This design was run with a modified .lib file in place of the original IHP SG13G2 PDK's. Gate delays, capacitances and power were changed (see the excerpt below), so these are not the results of the original IHP SG13G2. The PDK's .lef, .gds and wire RC files are unchanged.

**config.mk**
```make
export PLATFORM = ihp-sg13g2
export DESIGN_NAME = trap_sequencer
export DESIGN_NICKNAME = d
export VERILOG_FILES = /design/src/rtl/trap_sequencer.sv
export SDC_FILE = /design/constraint.sdc
export NUM_CORES = 1
export LEC_CHECK = 0
export BUFFER_PORTS_ARGS = -buffer_cell sg13g2_buf_2
export CAP_MARGIN = 0
export CORE_MARGIN = 22
export CORE_UTILIZATION = 46
export CTS_CLUSTER_DIAMETER = 200
export CTS_CLUSTER_SIZE = 5
export DETAILED_ROUTE_END_ITERATION = 10
export LIB_FILES = /design/modified/sg13g2_stdcell_typ_1p20V_25C.lib
export MAX_ROUTING_LAYER = Metal4
export PLACE_DENSITY_LB_ADDON = 0.15
export SLEW_MARGIN = 30
export SYNTH_ARGS = -nofsm -noshare
export SYNTH_HDL_FRONTEND = slang
export SYNTH_SLANG_ARGS = --single-unit
export TNS_END_PERCENT = 1
```
**constraint.sdc**
```tcl
create_clock -name clk -period 4.4 [get_ports clk]
set_clock_uncertainty 0.1 [all_clocks]
set_input_delay 0.44 -clock clk [delete_from_list [all_inputs] [get_ports clk]]
set_output_delay 0.44 -clock clk [all_outputs]
set_load 0.01 [all_outputs]
```
**src/rtl/trap_sequencer.sv**
```systemverilog
// trap_sequencer: machine-mode trap entry / mret sequencer on the shared CSR write bus
// Ports: clk, rst (async, active-high); request side inst_boundary, interrupt_pending,
//   exception_pending, mret_req, trap_cause, pc_current, pc_next, trap_value, mtvec, mepc, mstatus;
//   CSR bus csr_we/csr_addr/csr_wdata; redirect pc_load/pc_target; busy, trap_taken, mret_done.
// Build option TRAP_VECTORED_EN: vectored interrupt targets when mtvec[1:0] == 2'b01.
module trap_sequencer #(
  parameter logic [31:0] RESET_VECTOR = 32'h0000_0000
) (
  input  logic        clk,
  input  logic        rst,
  input  logic        inst_boundary,
  input  logic        interrupt_pending,
  input  logic        exception_pending,
  input  logic [31:0] trap_cause,
  input  logic [31:0] pc_current,
  input  logic [31:0] pc_next,
  input  logic [31:0] trap_value,
  input  logic        mret_req,
  input  logic [31:0] mtvec,
  input  logic [31:0] mepc,
  input  logic [31:0] mstatus,
  output logic        csr_we,
  output logic [11:0] csr_addr,
  output logic [31:0] csr_wdata,
  output logic        pc_load,
  output logic [31:0] pc_target,
  output logic        busy,
  output logic        trap_taken,
  output logic        mret_done
);
  typedef enum logic [2:0] {IDLE, T_MEPC, T_MCAUSE, T_MTVAL, T_MSTATUS, T_JUMP, R_MSTATUS, R_JUMP} state_t;
  state_t state_q, state_d;
  logic [31:0] cause_q, cause_d, epc_q, epc_d, tval_q, tval_d, tgt_q, tgt_d;
  logic trap_acc, mret_acc, is_irq;
  logic [31:0] base, handler;
  logic unused;
  assign unused = &{1'b0, mepc[1:0], mtvec[1:0]};
  always_comb begin
    is_irq = trap_cause[31];
    trap_acc = state_q == IDLE && inst_boundary && (interrupt_pending || exception_pending);
    mret_acc = state_q == IDLE && inst_boundary && !trap_acc && mret_req;
    base = {mtvec[31:2], 2'b00};
`ifdef TRAP_VECTORED_EN
    handler = (is_irq && mtvec[1:0] == 2'b01) ? base + {25'b0, trap_cause[4:0], 2'b00} : base;
`else
    handler = base;
`endif
    state_d = trap_acc ? T_MEPC :
              mret_acc ? R_MSTATUS :
              state_q == T_MEPC ? T_MCAUSE :
              state_q == T_MCAUSE ? T_MTVAL :
              state_q == T_MTVAL ? T_MSTATUS :
              state_q == T_MSTATUS ? T_JUMP :
              state_q == R_MSTATUS ? R_JUMP : IDLE;
    cause_d = trap_acc ? trap_cause : cause_q;
    epc_d = trap_acc ? (is_irq ? pc_next : pc_current) : epc_q;
    tval_d = trap_acc ? (is_irq ? 32'h0 : trap_value) : tval_q;
    // the redirect address is resolved at acceptance so later mtvec/mepc changes cannot leak in
    tgt_d = trap_acc ? handler : mret_acc ? {mepc[31:2], 2'b00} : tgt_q;
  end
  always_ff @(posedge clk or posedge rst) begin
    if (rst) begin
      state_q <= IDLE;
      cause_q <= '0;
      epc_q <= '0;
      tval_q <= '0;
      tgt_q <= '0;
    end else begin
      state_q <= state_d;
      cause_q <= cause_d;
      epc_q <= epc_d;
      tval_q <= tval_d;
      tgt_q <= tgt_d;
    end
  end
  always_comb begin
    busy = state_q != IDLE;
    csr_we = state_q inside {T_MEPC, T_MCAUSE, T_MTVAL, T_MSTATUS, R_MSTATUS};
    csr_addr = state_q == T_MEPC ? 12'h341 :
               state_q == T_MCAUSE ? 12'h342 :
               state_q == T_MTVAL ? 12'h343 :
               state_q inside {T_MSTATUS, R_MSTATUS} ? 12'h300 : 12'h000;
    // trap entry: MPIE <= MIE, MIE <= 0; mret: MIE <= MPIE, MPIE <= 1; both force MPP to M-mode
    csr_wdata = state_q == T_MEPC ? epc_q :
                state_q == T_MCAUSE ? cause_q :
                state_q == T_MTVAL ? tval_q :
                state_q == T_MSTATUS ? {mstatus[31:13], 2'b11, mstatus[10:8], mstatus[3], mstatus[6:4], 1'b0, mstatus[2:0]} :
                state_q == R_MSTATUS ? {mstatus[31:13], 2'b11, mstatus[10:8], 1'b1, mstatus[6:4], mstatus[7], mstatus[2:0]} : 32'h0;
    pc_load = state_q inside {T_JUMP, R_JUMP};
    trap_taken = state_q == T_JUMP;
    mret_done = state_q == R_JUMP;
    pc_target = pc_load ? tgt_q : RESET_VECTOR;
  end
endmodule

```
**ihp-sg13g2_excerpts/config.mk**
```make
# From ihp-sg13g2/config.mk (excerpt)
# The design's config.mk overrides what is set with ?=.
export DONT_USE_CELLS += \
sg13g2_lgcp_1 \
sg13g2_sighold \
sg13g2_slgcp_1 \
sg13g2_dfrbp_2
export MIN_ROUTING_LAYER    ?= Metal2
export MAX_ROUTING_LAYER    ?= Metal5
```
**ihp-sg13g2_excerpts/tech.lef**
```lef
# From ihp-sg13g2/lef/sg13g2_tech.lef (excerpt)
LAYER Metal2
  TYPE ROUTING ;
  DIRECTION VERTICAL ;
  PITCH 0.48 ;
  WIDTH 0.20 ;
END Metal2
LAYER Metal3
  TYPE ROUTING ;
  DIRECTION HORIZONTAL ;
  PITCH 0.42 ;
  WIDTH 0.20 ;
END Metal3
LAYER Metal4
  TYPE ROUTING ;
  DIRECTION VERTICAL ;
  PITCH 0.48 ;
  WIDTH 0.20 ;
END Metal4
LAYER Metal5
  TYPE ROUTING ;
  DIRECTION HORIZONTAL ;
  PITCH 0.42 ;
  WIDTH 0.20 ;
END Metal5
# From ihp-sg13g2/lef/sg13g2_stdcell.lef (excerpt)
SITE CoreSite
  CLASS CORE ;
  SIZE 0.48 BY 3.78 ;
END CoreSite
```
**ihp-sg13g2_excerpts/setRC.tcl**
```tcl
# From ihp-sg13g2/setRC.tcl (excerpt)
# Resistance in kohm and capacitance in pF, per um of wire. Final timing uses extracted values instead.
set_layer_rc -layer Metal2 -resistance 2.53519E-03 -capacitance 1.69121E-04
set_layer_rc -layer Metal3 -resistance 1.54329E-03 -capacitance 1.82832E-04
set_layer_rc -layer Metal4 -resistance 6.31424E-04 -capacitance 1.66454E-04
set_layer_rc -layer Metal5 -resistance 6.84051E-04 -capacitance 8.57431E-05
set_wire_rc -signal -resistance 2.07259E-03 -capacitance 1.73072E-04
set_wire_rc -clock -resistance 2.48603E-03 -capacitance 1.44812E-04
```
**ihp-sg13g2_excerpts/modified/cells.lib**
```liberty
/* modified .lib: these are not the original PDK's values */
/* An excerpt, not the whole library; the values are the modified ones that the flow read. Cells:
   for some kinds of gate, the type with the most instances after synthesis of the first run. Some
   cells of the worst setup path after synthesis of the first run are included. Delay tables are
   given for some arcs of that path, cut to the rows and columns near its slews and loads. Where
   several tables fit an arc's edges, the slowest sets its delay; tables that set no delay on this
   path are left out. The other tables are samples, cut to their first index points. Other cells,
   attributes and tables are omitted. */
/* /design/modified/sg13g2_stdcell_typ_1p20V_25C.lib (modified) */
library (sg13g2_stdcell_typ_1p20V_25C) {
  delay_model : table_lookup;
  capacitive_load_unit (1,pf);
  leakage_power_unit : "1pW";
  time_unit : "1ns";
  voltage_unit : "1V";
  nom_voltage : 1.2;
  power_lut_template (POWER_7x7ds1) {
    variable_1 : input_transition_time;
    variable_2 : total_output_net_capacitance;
  }
  lu_table_template (TIMING_DELAY_7x7ds1) {
    variable_1 : input_net_transition;
    variable_2 : total_output_net_capacitance;
  }
  power_lut_template (passive_POWER_7x1ds1) {
    variable_1 : input_transition_time;
  }
  cell (sg13g2_a22oi_1) {
    area : 10.8486;
    cell_leakage_power : 112.481;
    pin (Y) {
      direction : "output";
      function : "!((A1*A2)+(B1*B2))";
      timing () {
        related_pin : "A2";
        timing_sense : negative_unate;
        timing_type : combinational;
        when : "(A1 * B1)";
        cell_fall (TIMING_DELAY_7x7ds1) {
          index_1 ("0.0186, 0.0966, 0.174");
          index_2 ("0.001, 0.0234");
          values ( \
            "0.0696705, 0.206427", \
            "0.113142, 0.260185", \
            "0.142717, 0.307215" \
          );
        }
      }
    }
    pin (A1) {
      direction : "input";
      capacitance : 0.00260703;
    }
    pin (A2) {
      direction : "input";
      capacitance : 0.00260038;
    }
    pin (B1) {
      direction : "input";
      capacitance : 0.00255181;
    }
    pin (B2) {
      direction : "input";
      capacitance : 0.00253293;
    }
  }
  cell (sg13g2_and2_1) {
    area : 9.072;
    cell_leakage_power : 103.208;
    pin (X) {
      direction : "output";
      function : "(A*B)";
      timing () {
        related_pin : "A";
        timing_sense : positive_unate;
        timing_type : combinational;
        cell_rise (TIMING_DELAY_7x7ds1) {
          index_1 ("0.0186, 0.0966");
          index_2 ("0.001, 0.0234, 0.039");
          values ( \
            "0.0662975, 0.135082, 0.178785", \
            "0.0984872, 0.168245, 0.211872" \
          );
        }
      }
    }
    pin (A) {
      direction : "input";
      capacitance : 0.00188149;
    }
    pin (B) {
      direction : "input";
      capacitance : 0.00187673;
    }
  }
  cell (sg13g2_buf_1) {
    area : 7.2576;
    cell_leakage_power : 87.1504;
    pin (X) {
      direction : "output";
      function : "A";
      timing () {
        related_pin : "A";
        timing_sense : positive_unate;
        timing_type : combinational;
        cell_rise (TIMING_DELAY_7x7ds1) {
          index_1 ("0.0186, 0.0966");
          index_2 ("0.0234, 0.039");
          values ( \
            "0.110702, 0.152535", \
            "0.143259, 0.18516" \
          );
        }
      }
    }
    pin (A) {
      direction : "input";
      capacitance : 0.00174281;
    }
  }
  cell (sg13g2_dfrbpq_1) {
    area : 48.9888;
    cell_leakage_power : 316.52;
    pin (Q) {
      direction : "output";
      function : "IQ";
      timing () {
        related_pin : "CLK";
        timing_sense : non_unate;
        timing_type : rising_edge;
        cell_rise (TIMING_DELAY_7x7ds1) {
          index_1 ("0.0186, 0.0966");
          index_2 ("0.001, 0.0234");
          values ( \
            "0.153186, 0.217125", \
            "0.190005, 0.254508" \
          );
        }
      }
    }
    pin (CLK) {
      direction : "input";
      capacitance : 0.00274198;
      internal_power () {
        rise_power (passive_POWER_7x1ds1) {
          index_1 ("0.0186, 0.0966");
          values ( \
            "0.0109363, 0.0105539" \
          );
        }
      }
    }
    pin (D) {
      direction : "input";
      capacitance : 0.00140542;
    }
    pin (RESET_B) {
      direction : "input";
      capacitance : 0.00503579;
    }
    ff (IQ,IQN) {
      clear : "RESET_B'";
      clocked_on : "CLK";
      next_state : "D";
    }
  }
  cell (sg13g2_inv_1) {
    area : 5.4432;
    cell_leakage_power : 34.0217;
    pin (Y) {
      direction : "output";
      function : "!(A)";
      timing () {
        related_pin : "A";
        timing_sense : negative_unate;
        timing_type : combinational;
        cell_rise (TIMING_DELAY_7x7ds1) {
          index_1 ("0.0186, 0.0966");
          index_2 ("0.001, 0.0234, 0.039");
          values ( \
            "0.0337261, 0.139231, 0.210145", \
            "0.0653268, 0.208902, 0.282641" \
          );
        }
      }
    }
    pin (A) {
      direction : "input";
      capacitance : 0.00194987;
    }
  }
  cell (sg13g2_mux2_1) {
    area : 18.144;
    cell_leakage_power : 169.974;
    pin (X) {
      direction : "output";
      function : "(!S*A0)+(S*A1)";
      timing () {
        related_pin : "A0";
        timing_sense : positive_unate;
        timing_type : combinational;
        cell_rise (TIMING_DELAY_7x7ds1) {
          index_1 ("0.0186, 0.0966");
          index_2 ("0.001, 0.0234");
          values ( \
            "0.132974, 0.251837", \
            "0.192748, 0.312171" \
          );
        }
      }
      internal_power () {
        related_pin : "S";
        rise_power (POWER_7x7ds1) {
          index_1 ("0.0186, 0.0966");
          index_2 ("0.001, 0.0234");
          values ( \
            "0.00671681, 0.00699845", \
            "0.00664922, 0.00691658" \
          );
        }
      }
    }
    pin (A0) {
      direction : "input";
      capacitance : 0.00211322;
    }
    pin (A1) {
      direction : "input";
      capacitance : 0.0021923;
    }
    pin (S) {
      direction : "input";
      capacitance : 0.00383824;
    }
  }
  cell (sg13g2_nand2_1) {
    area : 7.2576;
    cell_leakage_power : 52.8096;
    pin (Y) {
      direction : "output";
      function : "!(A*B)";
      timing () {
        related_pin : "A";
        timing_sense : negative_unate;
        timing_type : combinational;
        cell_rise (TIMING_DELAY_7x7ds1) {
          index_1 ("0.0186, 0.0966, 0.174");
          index_2 ("0.001, 0.0234");
          values ( \
            "0.0358944, 0.137239", \
            "0.0690548, 0.204631", \
            "0.0856033, 0.258027" \
          );
        }
      }
    }
    pin (A) {
      direction : "input";
      capacitance : 0.00245304;
    }
    pin (B) {
      direction : "input";
      capacitance : 0.0025314;
    }
  }
  cell (sg13g2_nor2b_1) {
    area : 9.072;
    cell_leakage_power : 74.2471;
    pin (Y) {
      direction : "output";
      function : "!(A+!B_N)";
      timing () {
        related_pin : "B_N";
        timing_sense : positive_unate;
        timing_type : combinational;
        cell_rise (TIMING_DELAY_7x7ds1) {
          index_1 ("0.0966, 0.174");
          index_2 ("0.001, 0.0234, 0.039");
          values ( \
            "0.173958, 0.391025, 0.539642", \
            "0.209532, 0.426898, 0.575461" \
          );
        }
      }
      internal_power () {
        related_pin : "B_N";
        rise_power (POWER_7x7ds1) {
          index_1 ("0.0186, 0.0966, 0.174");
          index_2 ("0.001, 0.0234");
          values ( \
            "0.00331804, 0.00344523", \
            "0.00324227, 0.00340508", \
            "0.00321691, 0.00336645" \
          );
        }
      }
    }
    pin (A) {
      direction : "input";
      capacitance : 0.00283578;
    }
    pin (B_N) {
      direction : "input";
      capacitance : 0.00219795;
    }
  }
  cell (sg13g2_o21ai_1) {
    area : 9.072;
    cell_leakage_power : 65.8528;
    pin (Y) {
      direction : "output";
      function : "!((A1+A2)*B1)";
      timing () {
        related_pin : "A2";
        timing_sense : negative_unate;
        timing_type : combinational;
        cell_rise (TIMING_DELAY_7x7ds1) {
          index_1 ("0.0186, 0.0966");
          index_2 ("0.001, 0.0234, 0.039");
          values ( \
            "0.0701806, 0.259637, 0.388483", \
            "0.105477, 0.30239, 0.431659" \
          );
        }
      }
    }
    pin (A1) {
      direction : "input";
      capacitance : 0.00306811;
    }
    pin (A2) {
      direction : "input";
      capacitance : 0.00303995;
    }
    pin (B1) {
      direction : "input";
      capacitance : 0.00292076;
    }
  }
  cell (sg13g2_or2_1) {
    area : 9.072;
    cell_leakage_power : 81.5754;
    pin (X) {
      direction : "output";
      function : "(A+B)";
      timing () {
        related_pin : "A";
        timing_sense : positive_unate;
        timing_type : combinational;
        cell_rise (TIMING_DELAY_7x7ds1) {
          index_1 ("0.0186, 0.0966, 0.174");
          index_2 ("0.001, 0.0234");
          values ( \
            "0.10146, 0.220214", \
            "0.168355, 0.28805", \
            "0.211495, 0.332755" \
          );
        }
      }
    }
    pin (A) {
      direction : "input";
      capacitance : 0.00182687;
    }
    pin (B) {
      direction : "input";
      capacitance : 0.00169987;
    }
  }
  cell (sg13g2_tielo) {
    area : 7.2576;
    cell_leakage_power : 42.8075;
    pin (L_LO) {
      direction : "output";
      function : "0";
    }
  }
}
```
# results with the modified .lib
Use of the excerpt's cells after synthesis of the first run

Instances and area:

| cell type        | count | total area (um^2) |
|---|---|---|
| mux2_1           | 190   | 3,447.4 |
| dfrbpq_1         | 129   | 6,319.6 |
| nor2b_1          | 68    | 616.9 |
| inv_1            | 62    | 337.5 |
| buf_1            | 57    | 413.7 |
| nand2_1          | 50    | 362.9 |
| a22oi_1          | 40    | 433.9 |
| and2_1           | 34    | 308.4 |
| o21ai_1          | 15    | 136.1 |
| or2_1            | 2     | 18.1 |
| tielo            | 1     | 7.3 |
| other types (13) | 70    | 753.0 |
| total            | 718   | 13,154.7 |

Slew, load and delay along the worst setup path after synthesis of the first run

Ideal clock, no wire load.

Kind: register to output
Clock arrival at the launching flip-flop: 0.0000 ns

Arc by arc:

| cell type | arc      | edge in and out | input transition (ns) | fanout | output load (pF) | cell delay (ns) |
|---|---|---|---|---|---|---|
| dfrbpq_1  | CLK to Q | rise to rise    | 0.0000                | 1      | 0.0030           | 0.1500 |
| buf_4     | A to X   | rise to rise    | 0.0242                | 5      | 0.0169           | 0.0834 |
| buf_1     | A to X   | rise to rise    | 0.0331                | 10     | 0.0361           | 0.1509 |
| nor2b_1   | B_N to Y | rise to rise    | 0.1488                | 1      | 0.0018           | 0.2054 |
| buf_1     | A to X   | rise to rise    | 0.0829                | 10     | 0.0265           | 0.1458 |
| a22oi_1   | A2 to Y  | rise to fall    | 0.1116                | 1      | 0.0029           | 0.1314 |
| o21ai_1   | A2 to Y  | fall to rise    | 0.0878                | 1      | 0.0100           | 0.1803 |

Data arrival time: 1.0472 ns
Data required time: 3.8600 ns
Path slack: 2.8128 ns

# results with the modified .lib
==> results.json, run 1 <==
{
  "die_x_um": 213,
  "pin_count": 311,
  "drv_fanout": 1,
  "die_y_um": 213,
  "synth-seq-area-share": 0.480,
  "grt_overflow": 0,
  "finalNetCount": 1326,
  "power_density_mw_per_mm2": 279,
  "finalSetupViolCount": 0,
  "die_area_mm2": 0.0454,
  "post_cts.repair.setup_buffers": 0,
  "syn2layout_area_growth_pct": 32.7,
  "ff2ff_setup_slack_ns": 2.06,
  "antenna_cells": 0,
  "num_rows": 44,
  "synth_cell_type_count": 24,
  "post-route-period-util": 0.594,
  "clkTransAtPathRegs_ns": 0.02,
  "nWellTaps": 0,
  "cts_tree": "built",
  "hp-class": "flop to flop",
  "postCtsHoldBufs": 0,
  "rsz0062_at_grt": "no",
  "hold-path-endpoint": "tgt_q[25]$_DFFE_PP0P_",
  "drt-metal2-wl_um": 16100,
  "reg2reg_from": "state_q[1]$_DFF_PP0_",
  "final_common_cell": "buf_2",
  "grt_first_pass_wirelength_um": 46900,
  "r2r-end": "cause_q[14]$_DFFE_PP0P_",
  "period_needed_ns": 2.61,
  "hold_viol_final": 0,
  "min_path_cells": 2,
  "slew_headroom": 0.717,
  "routed_wl_um": 31600,
  "fin_tns_setup_ns": 0,
  "grtUsageTotal": 0.127,
  "final_cell_mix": "buf_2, mux2_1, dfrbpq_1",
  "critPathKind": "flop to primary output",
  "whs_ns": 0.224,
  "final_max_slew_viol_count": 0,
  "tightestPinTransition_ns": 0.711,
  "place_hpwl_um": 26200,
  "clk_path_buf_depth": 3,
  "crit_fanout": 8,
  "core_mm2": 0.0281,
  "worst_setup_path_end_kind": "primary output",
  "first_global_vias": 6652,
  "multi_input_area_mm2": 0.00584,
  "cts_repair_resize_count": 0,
  "final_layout_size_suffix_gt1_frac": 0.318,
  "synth_warnings": 1,
  "regArea_mm2": 0.00632,
  "rr_worst_depth": 7,
  "port_buffers": 295,
  "routed-via-count": 5858,
  "fmaxAchievable_ghz": 0.383,
  "cts_max_level": 5,
  "drc_errors": 0,
  "antenna_found_initial": 0,
  "crit_path_start_kind": "flop",
  "hold_start": "tgt_q[25]$_DFFE_PP0P_",
  "metal4_wirelength_um": 425,
  "vias_per_cell": 5.35,
  "cts_root_buffer": "buf_8",
  "fillers": 1434,
  "required_ns": 3.86,
  "vdd_ir_drop_max_v": 0.00407,
  "violations": "fanout limit",
  "start_util": 0.468,
  "drt-initial-drc-count": 193,
  "syn_inst": 718,
  "synth_area_mm2": 0.0132,
  "outcome": "finished with violations",
  "cts_made_buffers": 49,
  "ant_nets": 0,
  "clock-sinks": 129,
  "clk-insertion-delay-late_ns": 0.31,
  "dr_wl_metal3_um": 15100,
  "firstDrtPassIters": 4,
  "wl_per_cell_um": 28.9,
  "avgSynthCellArea_um2": 18.3,
  "power.leakage_uw": 0.588,
  "place.gp.congestion": 0.763,
  "grt_max_degree": 17,
  "ys_ff_latch": 129,
  "arrival_ns": 2.07,
  "drv_cap": 0
}
==> power breakdown <==
group          internal, µW  switching, µW
clock                   734            375
combinational           636            682
sequential             2300            145
==> how the worst max path moves through the flow <==
stage / startpoint / to / slack (ns) / depth (start not counted)
2_1_floorplan: rst / cause_q[0]$_DFFE_PP0P_ / 0.11 / 1
3_3_place_gp: interrupt_pending / epc_q[17]$_DFFE_PP0P_ / 1.76 / 8
3_5_place_dp: interrupt_pending / cause_q[16]$_DFFE_PP0P_ / 1.72 / 8
4_1_cts: state_q[2]$_DFF_PP0_ / csr_wdata[31] / 1.70 / 7
5_1_grt: state_q[2]$_DFF_PP0_ / csr_wdata[21] / 1.51 / 7
6_report: state_q[2]$_DFF_PP0_ / csr_wdata[22] / 1.79 / 7
==> state kept, by name, indices dropped and copies added (netlist names) <==
| name | cells |
|---|---|
| tgt_q | 30 |
| epc_q | 32 |
| cause_q | 32 |
| tval_q | 32 |
| state_q | 3 |
==> synth_stat cells <==
master | count | area [µm²]
tielo | 1 | 7.26
inv_1 | 62 | 337
nor2_1 | 5 | 36.3
nor2_2 | 1 | 10.9
or3_1 | 1 | 12.7
a21o_1 | 1 | 12.7
nand2_1 | 50 | 363
a22oi_1 | 40 | 434
mux2_1 | 190 | 3450
a21oi_1 | 6 | 54.4
nand3_1 | 38 | 345
nor2b_1 | 68 | 617
o21ai_1 | 15 | 136
or2_1 | 2 | 18.1
nand3b_1 | 1 | 12.7
buf_4 | 9 | 131
buf_2 | 1 | 9.07
nor3_1 | 1 | 9.07
dfrbpq_1 | 129 | 6320
buf_1 | 57 | 414
and2_1 | 34 | 308
nor3_2 | 1 | 16.3
nand2b_1 | 1 | 9.07
buf_8 | 4 | 94.3
==> cells by family after synthesis <==
logic type | count (synthesis) | synth area share
mux | 190 | 0.262
buf+inv | 133 | 0.0749
simple gates | 203 | 0.134
other cells | 1 | 0.000552
flops | 129 | 0.480
compound gates | 62 | 0.0484
==> layout make-up <==
cell class,count,area share
multi-input cells,455,0.335
flip-flops and latches,129,0.362
inverters,62,0.0193
clock buffers,50,0.0870
tie cells,9,0.00374
repair buffers,390,0.193
==> through the flow <==
stage	setup WS [ns]	util	area [µm²]	power (µW)	instances
5_1_grt	1.51	0.621	17500	5160	1095
2_1_floorplan	0.113	-	13200	3310	726
4_1_cts	1.70	0.621	17500	4920	1095
6_report	1.79	0.621	17500	4870	1095
3_5_place_dp	1.72	0.567	15900	3790	1045
3_3_place_gp	1.76	0.567	15900	3770	1045
==> layer usage <==
layer | part of all wire | track usage
Metal5 | 0 | -
Metal4 | 0.013 | 0
Metal3 | 0.48 | 0.156
Metal2 | 0.51 | 0.217
==> critical path, cell delays in order (launching register included) <==
cell and delay (ns):
dfrbpq_1 0.18, buf_1 0.16, nor2b_1 0.68, buf_1 0.29, buf_1 0.16, nand2_1 0.12, o21ai_1 0.06, buf_2 0.11
Note: power is estimated with default switching activity, not from simulation.
==> run 2: changes to the inputs <==
- clock period: 4.4 -> 2.2 ns (I/O delays scaled with it)
# results with the modified .lib
==> run 2 against run 1 <==
The flow still finishes with violations (fanout limit). Final area increased by 0.72%. Non-clock buffer count increased by 12. Clock-buffer cell count unchanged. Core utilization grew 0.45 points. Setup slack worse by 1.6 ns. Combinational power rose by 100%. Flip-flop and latch count did not move. Via count rose by 1.0%. Register-to-register slack got worse by 1.7 ns. Die area stayed put. Clock power grew 100%. Sequential share of layout area decreased by 0.26 points. Critical path type unchanged. Critical endpoint is now csr_wdata[2]. Highest routed layer unchanged.
==> results.json, run 2 (synthesis results as in run 1) <==
{
  "outcome": "finished with violations",
  "violations": "fanout limit",
  "power_density_mw_per_mm2": 557,
  "crit_cells": 7,
  "final_area_mm2": 0.0176,
  "drv_cap": 0,
  "vdd_ir_drop_max_v": 0.00691,
  "cp_top_family": "buffers and inverters",
  "post_cts.repair.setup_buffers": 0,
  "grtUsageTotal": 0.128,
  "finalNetCount": 1338,
  "grt_first_pass_wirelength_um": 46700,
  "power_switching_uw": 2430,
  "clkTransAtPathRegs_ns": 0.02,
  "vias_per_cell": 5.35,
  "clock-sinks": 129,
  "crit_buf_inv": 4,
  "postCtsHoldBufs": 0,
  "post-route-period-util": 0.916,
  "firstDrtPassIters": 4,
  "start_util": 0.468,
  "clk-insertion-delay-late_ns": 0.31,
  "cts_max_level": 5,
  "nWellTaps": 0,
  "num_rows": 44,
  "core_mm2": 0.0281,
  "period_needed_ns": 2.02,
  "place.gp.congestion": 0.758,
  "place_hpwl_um": 26900,
  "grt_overflow": 0,
  "drc_errors": 0,
  "critPathKind": "flop to primary output",
  "dp.cells": 1057,
  "slowest_stage": "mux2_1",
  "final_layout_size_suffix_gt1_frac": 0.329,
  "p_comb_frac": 0.272,
  "fillers": 1453,
  "cp_cell_sequence": "buf_2 > buf_1 > buf_1 > mux2_1 > nand2_1 > nand3_1 > buf_2",
  "drt-initial-drc-count": 196,
  "antenna_found_initial": 0,
  "clockPowerShare": 0.228,
  "p_int_uw": 7360,
  "port_buffers": 295,
  "syn2layout_area_growth_pct": 33.6,
  "pin_count": 311,
  "routed_wl_um": 32000,
  "cts_root_buffer": "buf_8",
  "cts_tree": "built",
  "whs_ns": 0.0491,
  "wl_per_cell_um": 28.9,
  "routed-via-count": 5919,
  "slew_headroom": 0.807,
  "drv_fanout": 1,
  "cts_made_buffers": 49,
  "hold_viol_final": 0,
  "rsz0062_at_grt": "no",
  "max_stage_delay_ns": 0.33,
  "antenna_cells": 0,
  "fmaxAchievable_ghz": 0.496,
  "die_area_mm2": 0.0454,
  "placedInstanceArea_mm2": 0.0160,
  "tightestPinTransition_ns": 0.484,
  "die_x_um": 213,
  "rr_worst_depth": 5,
  "crit_path_start_kind": "flop",
  "crit_fanout": 8,
  "worst_setup_path_end_kind": "primary output",
  "finalSetupViolCount": 0,
  "multi_input_area_mm2": 0.00586,
  "cts_repair_resize_count": 0,
  "fin_cells": 1107,
  "required_ns": 1.88,
  "p_sw_frac": 0.248,
  "die_y_um": 213,
  "p_total_uw": 9790,
  "largestRegisters": "cause_q: 32 flops, epc_q: 32 flops, tval_q: 32 flops",
  "fin_tns_setup_ns": 0,
  "hp-class": "input port to async pin",
  "first_global_vias": 6741,
  "regArea_mm2": 0.00632,
  "final_cell_mix": "buf_2, mux2_1, dfrbpq_1",
  "final_max_slew_viol_count": 0,
  "grt_max_degree": 17,
  "power.leakage_uw": 0.580,
  "clk_path_buf_depth": 3,
  "ant_nets": 0,
  "arrival_ns": 1.70,
  "final_common_cell": "buf_2",
  "seq_power_share": 0.500
}
## run 2: layer usage
metal   wire length, µm  GRT usage  vias to the layer above
Metal5                0          -                        -
Metal3            15400      0.159                       33
Metal1                -          -                     3280
Metal2            16200      0.216                     2606
Metal4              362   0.000690                        0
## run 2: area by class of cell
| cell class | count | share of cell area |
|---|---|---|
| Clock buffer | 50 | 0.0864 |
| Inverter | 62 | 0.0195 |
| Multi-Input combinational cell | 455 | 0.333 |
| Sequential cell | 129 | 0.360 |
| Tie cell | 9 | 0.00372 |
| Timing Repair Buffer | 402 | 0.198 |
## run 2: power groups by stage
stage / Combinational (µW) / Clock [µW] / Sequential [µW]
final: 2660 / 2240 / 4900
after global routing: 2980 / 2380 / 4990
after CTS: 2700 / 2270 / 4910
after detailed placement: 2680 / 0 / 4930
after global placement: 2670 / 0 / 4910
after floorplan: 1790 / 0 / 4790
## run 2: final timing paths
path,end,slack (ns),start
setup / recovery,csr_wdata[2],0.18,state_q[1]$_DFF_PP0_
hold / removal,cause_q[1]$_DFFE_PP0P_,0.05,rst
setup reg to reg,epc_q[7]$_DFFE_PP0P_,0.32,state_q[0]$_DFF_PP0_
hold reg to reg,tgt_q[25]$_DFFE_PP0P_,0.24,tgt_q[25]$_DFFE_PP0P_
max in group asynchronous,epc_q[8]$_DFFE_PP0P_,1.27,rst
min in group clk,cause_q[4]$_DFFE_PP0P_,0.05,trap_cause[4]
## run 2: worst register-to-register path, delay by kind of cell (launching register included)
family	cells	stage delay, ns
buffers and inverters	2	0.41
and+or+nand+nor	2	0.75
DFF	1	0.22
muxes	1	0.29
## run 2: per-stage QoR
stage          utilization  setup WS [ns]
3_3_place_gp         0.571          0.304
5_1_grt              0.626        0.00467
2_1_floorplan            -          0.753
4_1_cts              0.625         0.0352
6_report             0.626          0.185
3_5_place_dp         0.571          0.303
==> run 3: changes to the inputs <==
- PLACE_DENSITY: not set -> 0.79
- PLACE_DENSITY_LB_ADDON: 0.15 -> not set
# results with the modified .lib
==> run 3 against run 2 <==
Cell count shrank 0.54%. Core utilization shrank 0.22 points. The run still ends with fanout limit unresolved. Sequential power is essentially flat.
==> results.json, run 3 (synthesis results as in run 1) <==
{
  "drc_errors": 0,
  "cts_tree": "built",
  "worst_setup_path_end_kind": "primary output",
  "rsz0062_at_grt": "no",
  "hold_start": "trap_cause[14]",
  "cts_max_level": 5,
  "routed_wl_um": 32500,
  "final_max_slew_viol_count": 0,
  "place.gp.congestion": 0.770,
  "clk_path_buf_depth": 3,
  "drt-initial-drc-count": 185,
  "violations": "fanout limit",
  "hold_viol_final": 0,
  "drt-metal2-wl_um": 16700,
  "highest_layer": "Metal4",
  "core_mm2": 0.0281,
  "vdd_ir_drop_max_v": 0.00430,
  "min_path_cells": 2,
  "r2r-end": "cause_q[22]$_DFFE_PP0P_",
  "grtUsageTotal": 0.130,
  "start_util": 0.468,
  "nWellTaps": 0,
  "ant_nets": 0,
  "port_buffers": 295,
  "antenna_found_initial": 0,
  "crit_path_start_kind": "flop",
  "final_cell_mix": "buf_2, mux2_1, dfrbpq_1",
  "period_needed_ns": 2.01,
  "fmaxAchievable_ghz": 0.498,
  "post-route-period-util": 0.912,
  "die_area_mm2": 0.0454,
  "drv_cap": 0,
  "hold-path-endpoint": "cause_q[14]$_DFFE_PP0P_",
  "pin_count": 311,
  "first_global_vias": 6601,
  "metal4_wirelength_um": 389,
  "reg2reg_from": "state_q[1]$_DFF_PP0_",
  "cts_root_buffer": "buf_8",
  "ff2ff_setup_slack_ns": 0.51,
  "finalSetupViolCount": 0,
  "grt_overflow": 0,
  "wl_per_cell_um": 29.5,
  "tightestPinTransition_ns": 0.418,
  "power.leakage_uw": 0.592,
  "place_hpwl_um": 26700,
  "final_layout_size_suffix_gt1_frac": 0.322,
  "required_ns": 1.88,
  "firstDrtPassIters": 4,
  "hp-class": "input port to flop",
  "rr_worst_depth": 6,
  "largestRegisters": "cause_q: 32 flops, epc_q: 32 flops, tval_q: 32 flops",
  "clock-sinks": 129,
  "routed-via-count": 6046,
  "outcome": "finished with violations",
  "fin_tns_setup_ns": 0,
  "drv_fanout": 1,
  "num_rows": 44,
  "cts_made_buffers": 49,
  "crit_fanout": 8,
  "power_density_mw_per_mm2": 562,
  "arrival_ns": 1.69,
  "clkTransAtPathRegs_ns": 0.02,
  "finalNetCount": 1332,
  "critPathKind": "flop to primary output",
  "syn2layout_area_growth_pct": 33.1,
  "final_common_cell": "buf_2",
  "p_total_uw": 9840,
  "grt_max_degree": 17,
  "antenna_cells": 0,
  "dr_wl_metal3_um": 15400,
  "die_x_um": 213,
  "grt_first_pass_wirelength_um": 47200,
  "postCtsHoldBufs": 0,
  "slew_headroom": 0.833,
  "clk-insertion-delay-late_ns": 0.31,
  "vias_per_cell": 5.49,
  "die_y_um": 213
}
[run 3: worst max-delay path by stage]
stage,startpoint,depth (start not counted),slack (ns),end
after floorplan,rst,1,0.75,cause_q[0]$_DFFE_PP0P_
after global placement,state_q[0]$_DFF_PP0_,6,0.36,csr_wdata[9]
after detailed placement,state_q[0]$_DFF_PP0_,6,0.28,csr_wdata[1]
after CTS,state_q[0]$_DFF_PP0_,6,0.01,csr_wdata[27]
after global routing,state_q[0]$_DFF_PP0_,6,0.05,csr_wdata[27]
final,state_q[0]$_DFF_PP0_,6,0.19,csr_wdata[26]
[run 3: what timing repair did]
action                                  in CTS  in global routing
pin swaps                                    0                  0
setup buffers                                0                  2
gates resized for setup                      1                  1
endpoints found under the setup margin      11                  8
[run 3: routing by layer]
layer	track usage	vias up
Metal1	-	3264
Metal2	0.222	2715
Metal5	-	-
Metal3	0.157	67
Metal4	0.000986	0
[run 3: critical path, cell delays in order, from the launching register on]
cell	delay [ns]
dfrbpq_1	0.22
buf_1	0.22
nor2b_2	0.30
buf_1	0.19
a22oi_1	0.20
o21ai_1	0.14
buf_2	0.11
[run 3: through the flow]
step | utilization | hold WS [ns] | cells | worst slack [ns] | instance area (µm²)
finish | 0.623 | 0.0544 | 1101 | 0.193 | 17500
global route | 0.623 | 0.0214 | 1101 | 0.0454 | 17500
CTS | 0.623 | 0.0329 | 1099 | 0.0109 | 17500
global placement | 0.569 | 0.224 | 1049 | 0.360 | 16000
floorplan | - | 0.194 | 726 | 0.753 | 13200
detailed placement | 0.569 | 0.227 | 1049 | 0.279 | 16000
[run 3: cell type report]
class / count / area (µm²)
inverter: 62 / 343
clock buffer: 50 / 1520
timing repair buffer: 396 / 3420
tie: 9 / 65.3
multi-input combinational: 455 / 5850
fill: 1385 / 10600
sequential: 129 / 6320
[run 3: power by group]
| group | switching (µW) | internal (µW) |
|---|---|---|
| registers | 315 | 4600 |
| logic | 1410 | 1290 |
| clock network | 758 | 1470 |
| total | 2480 | 7350 |
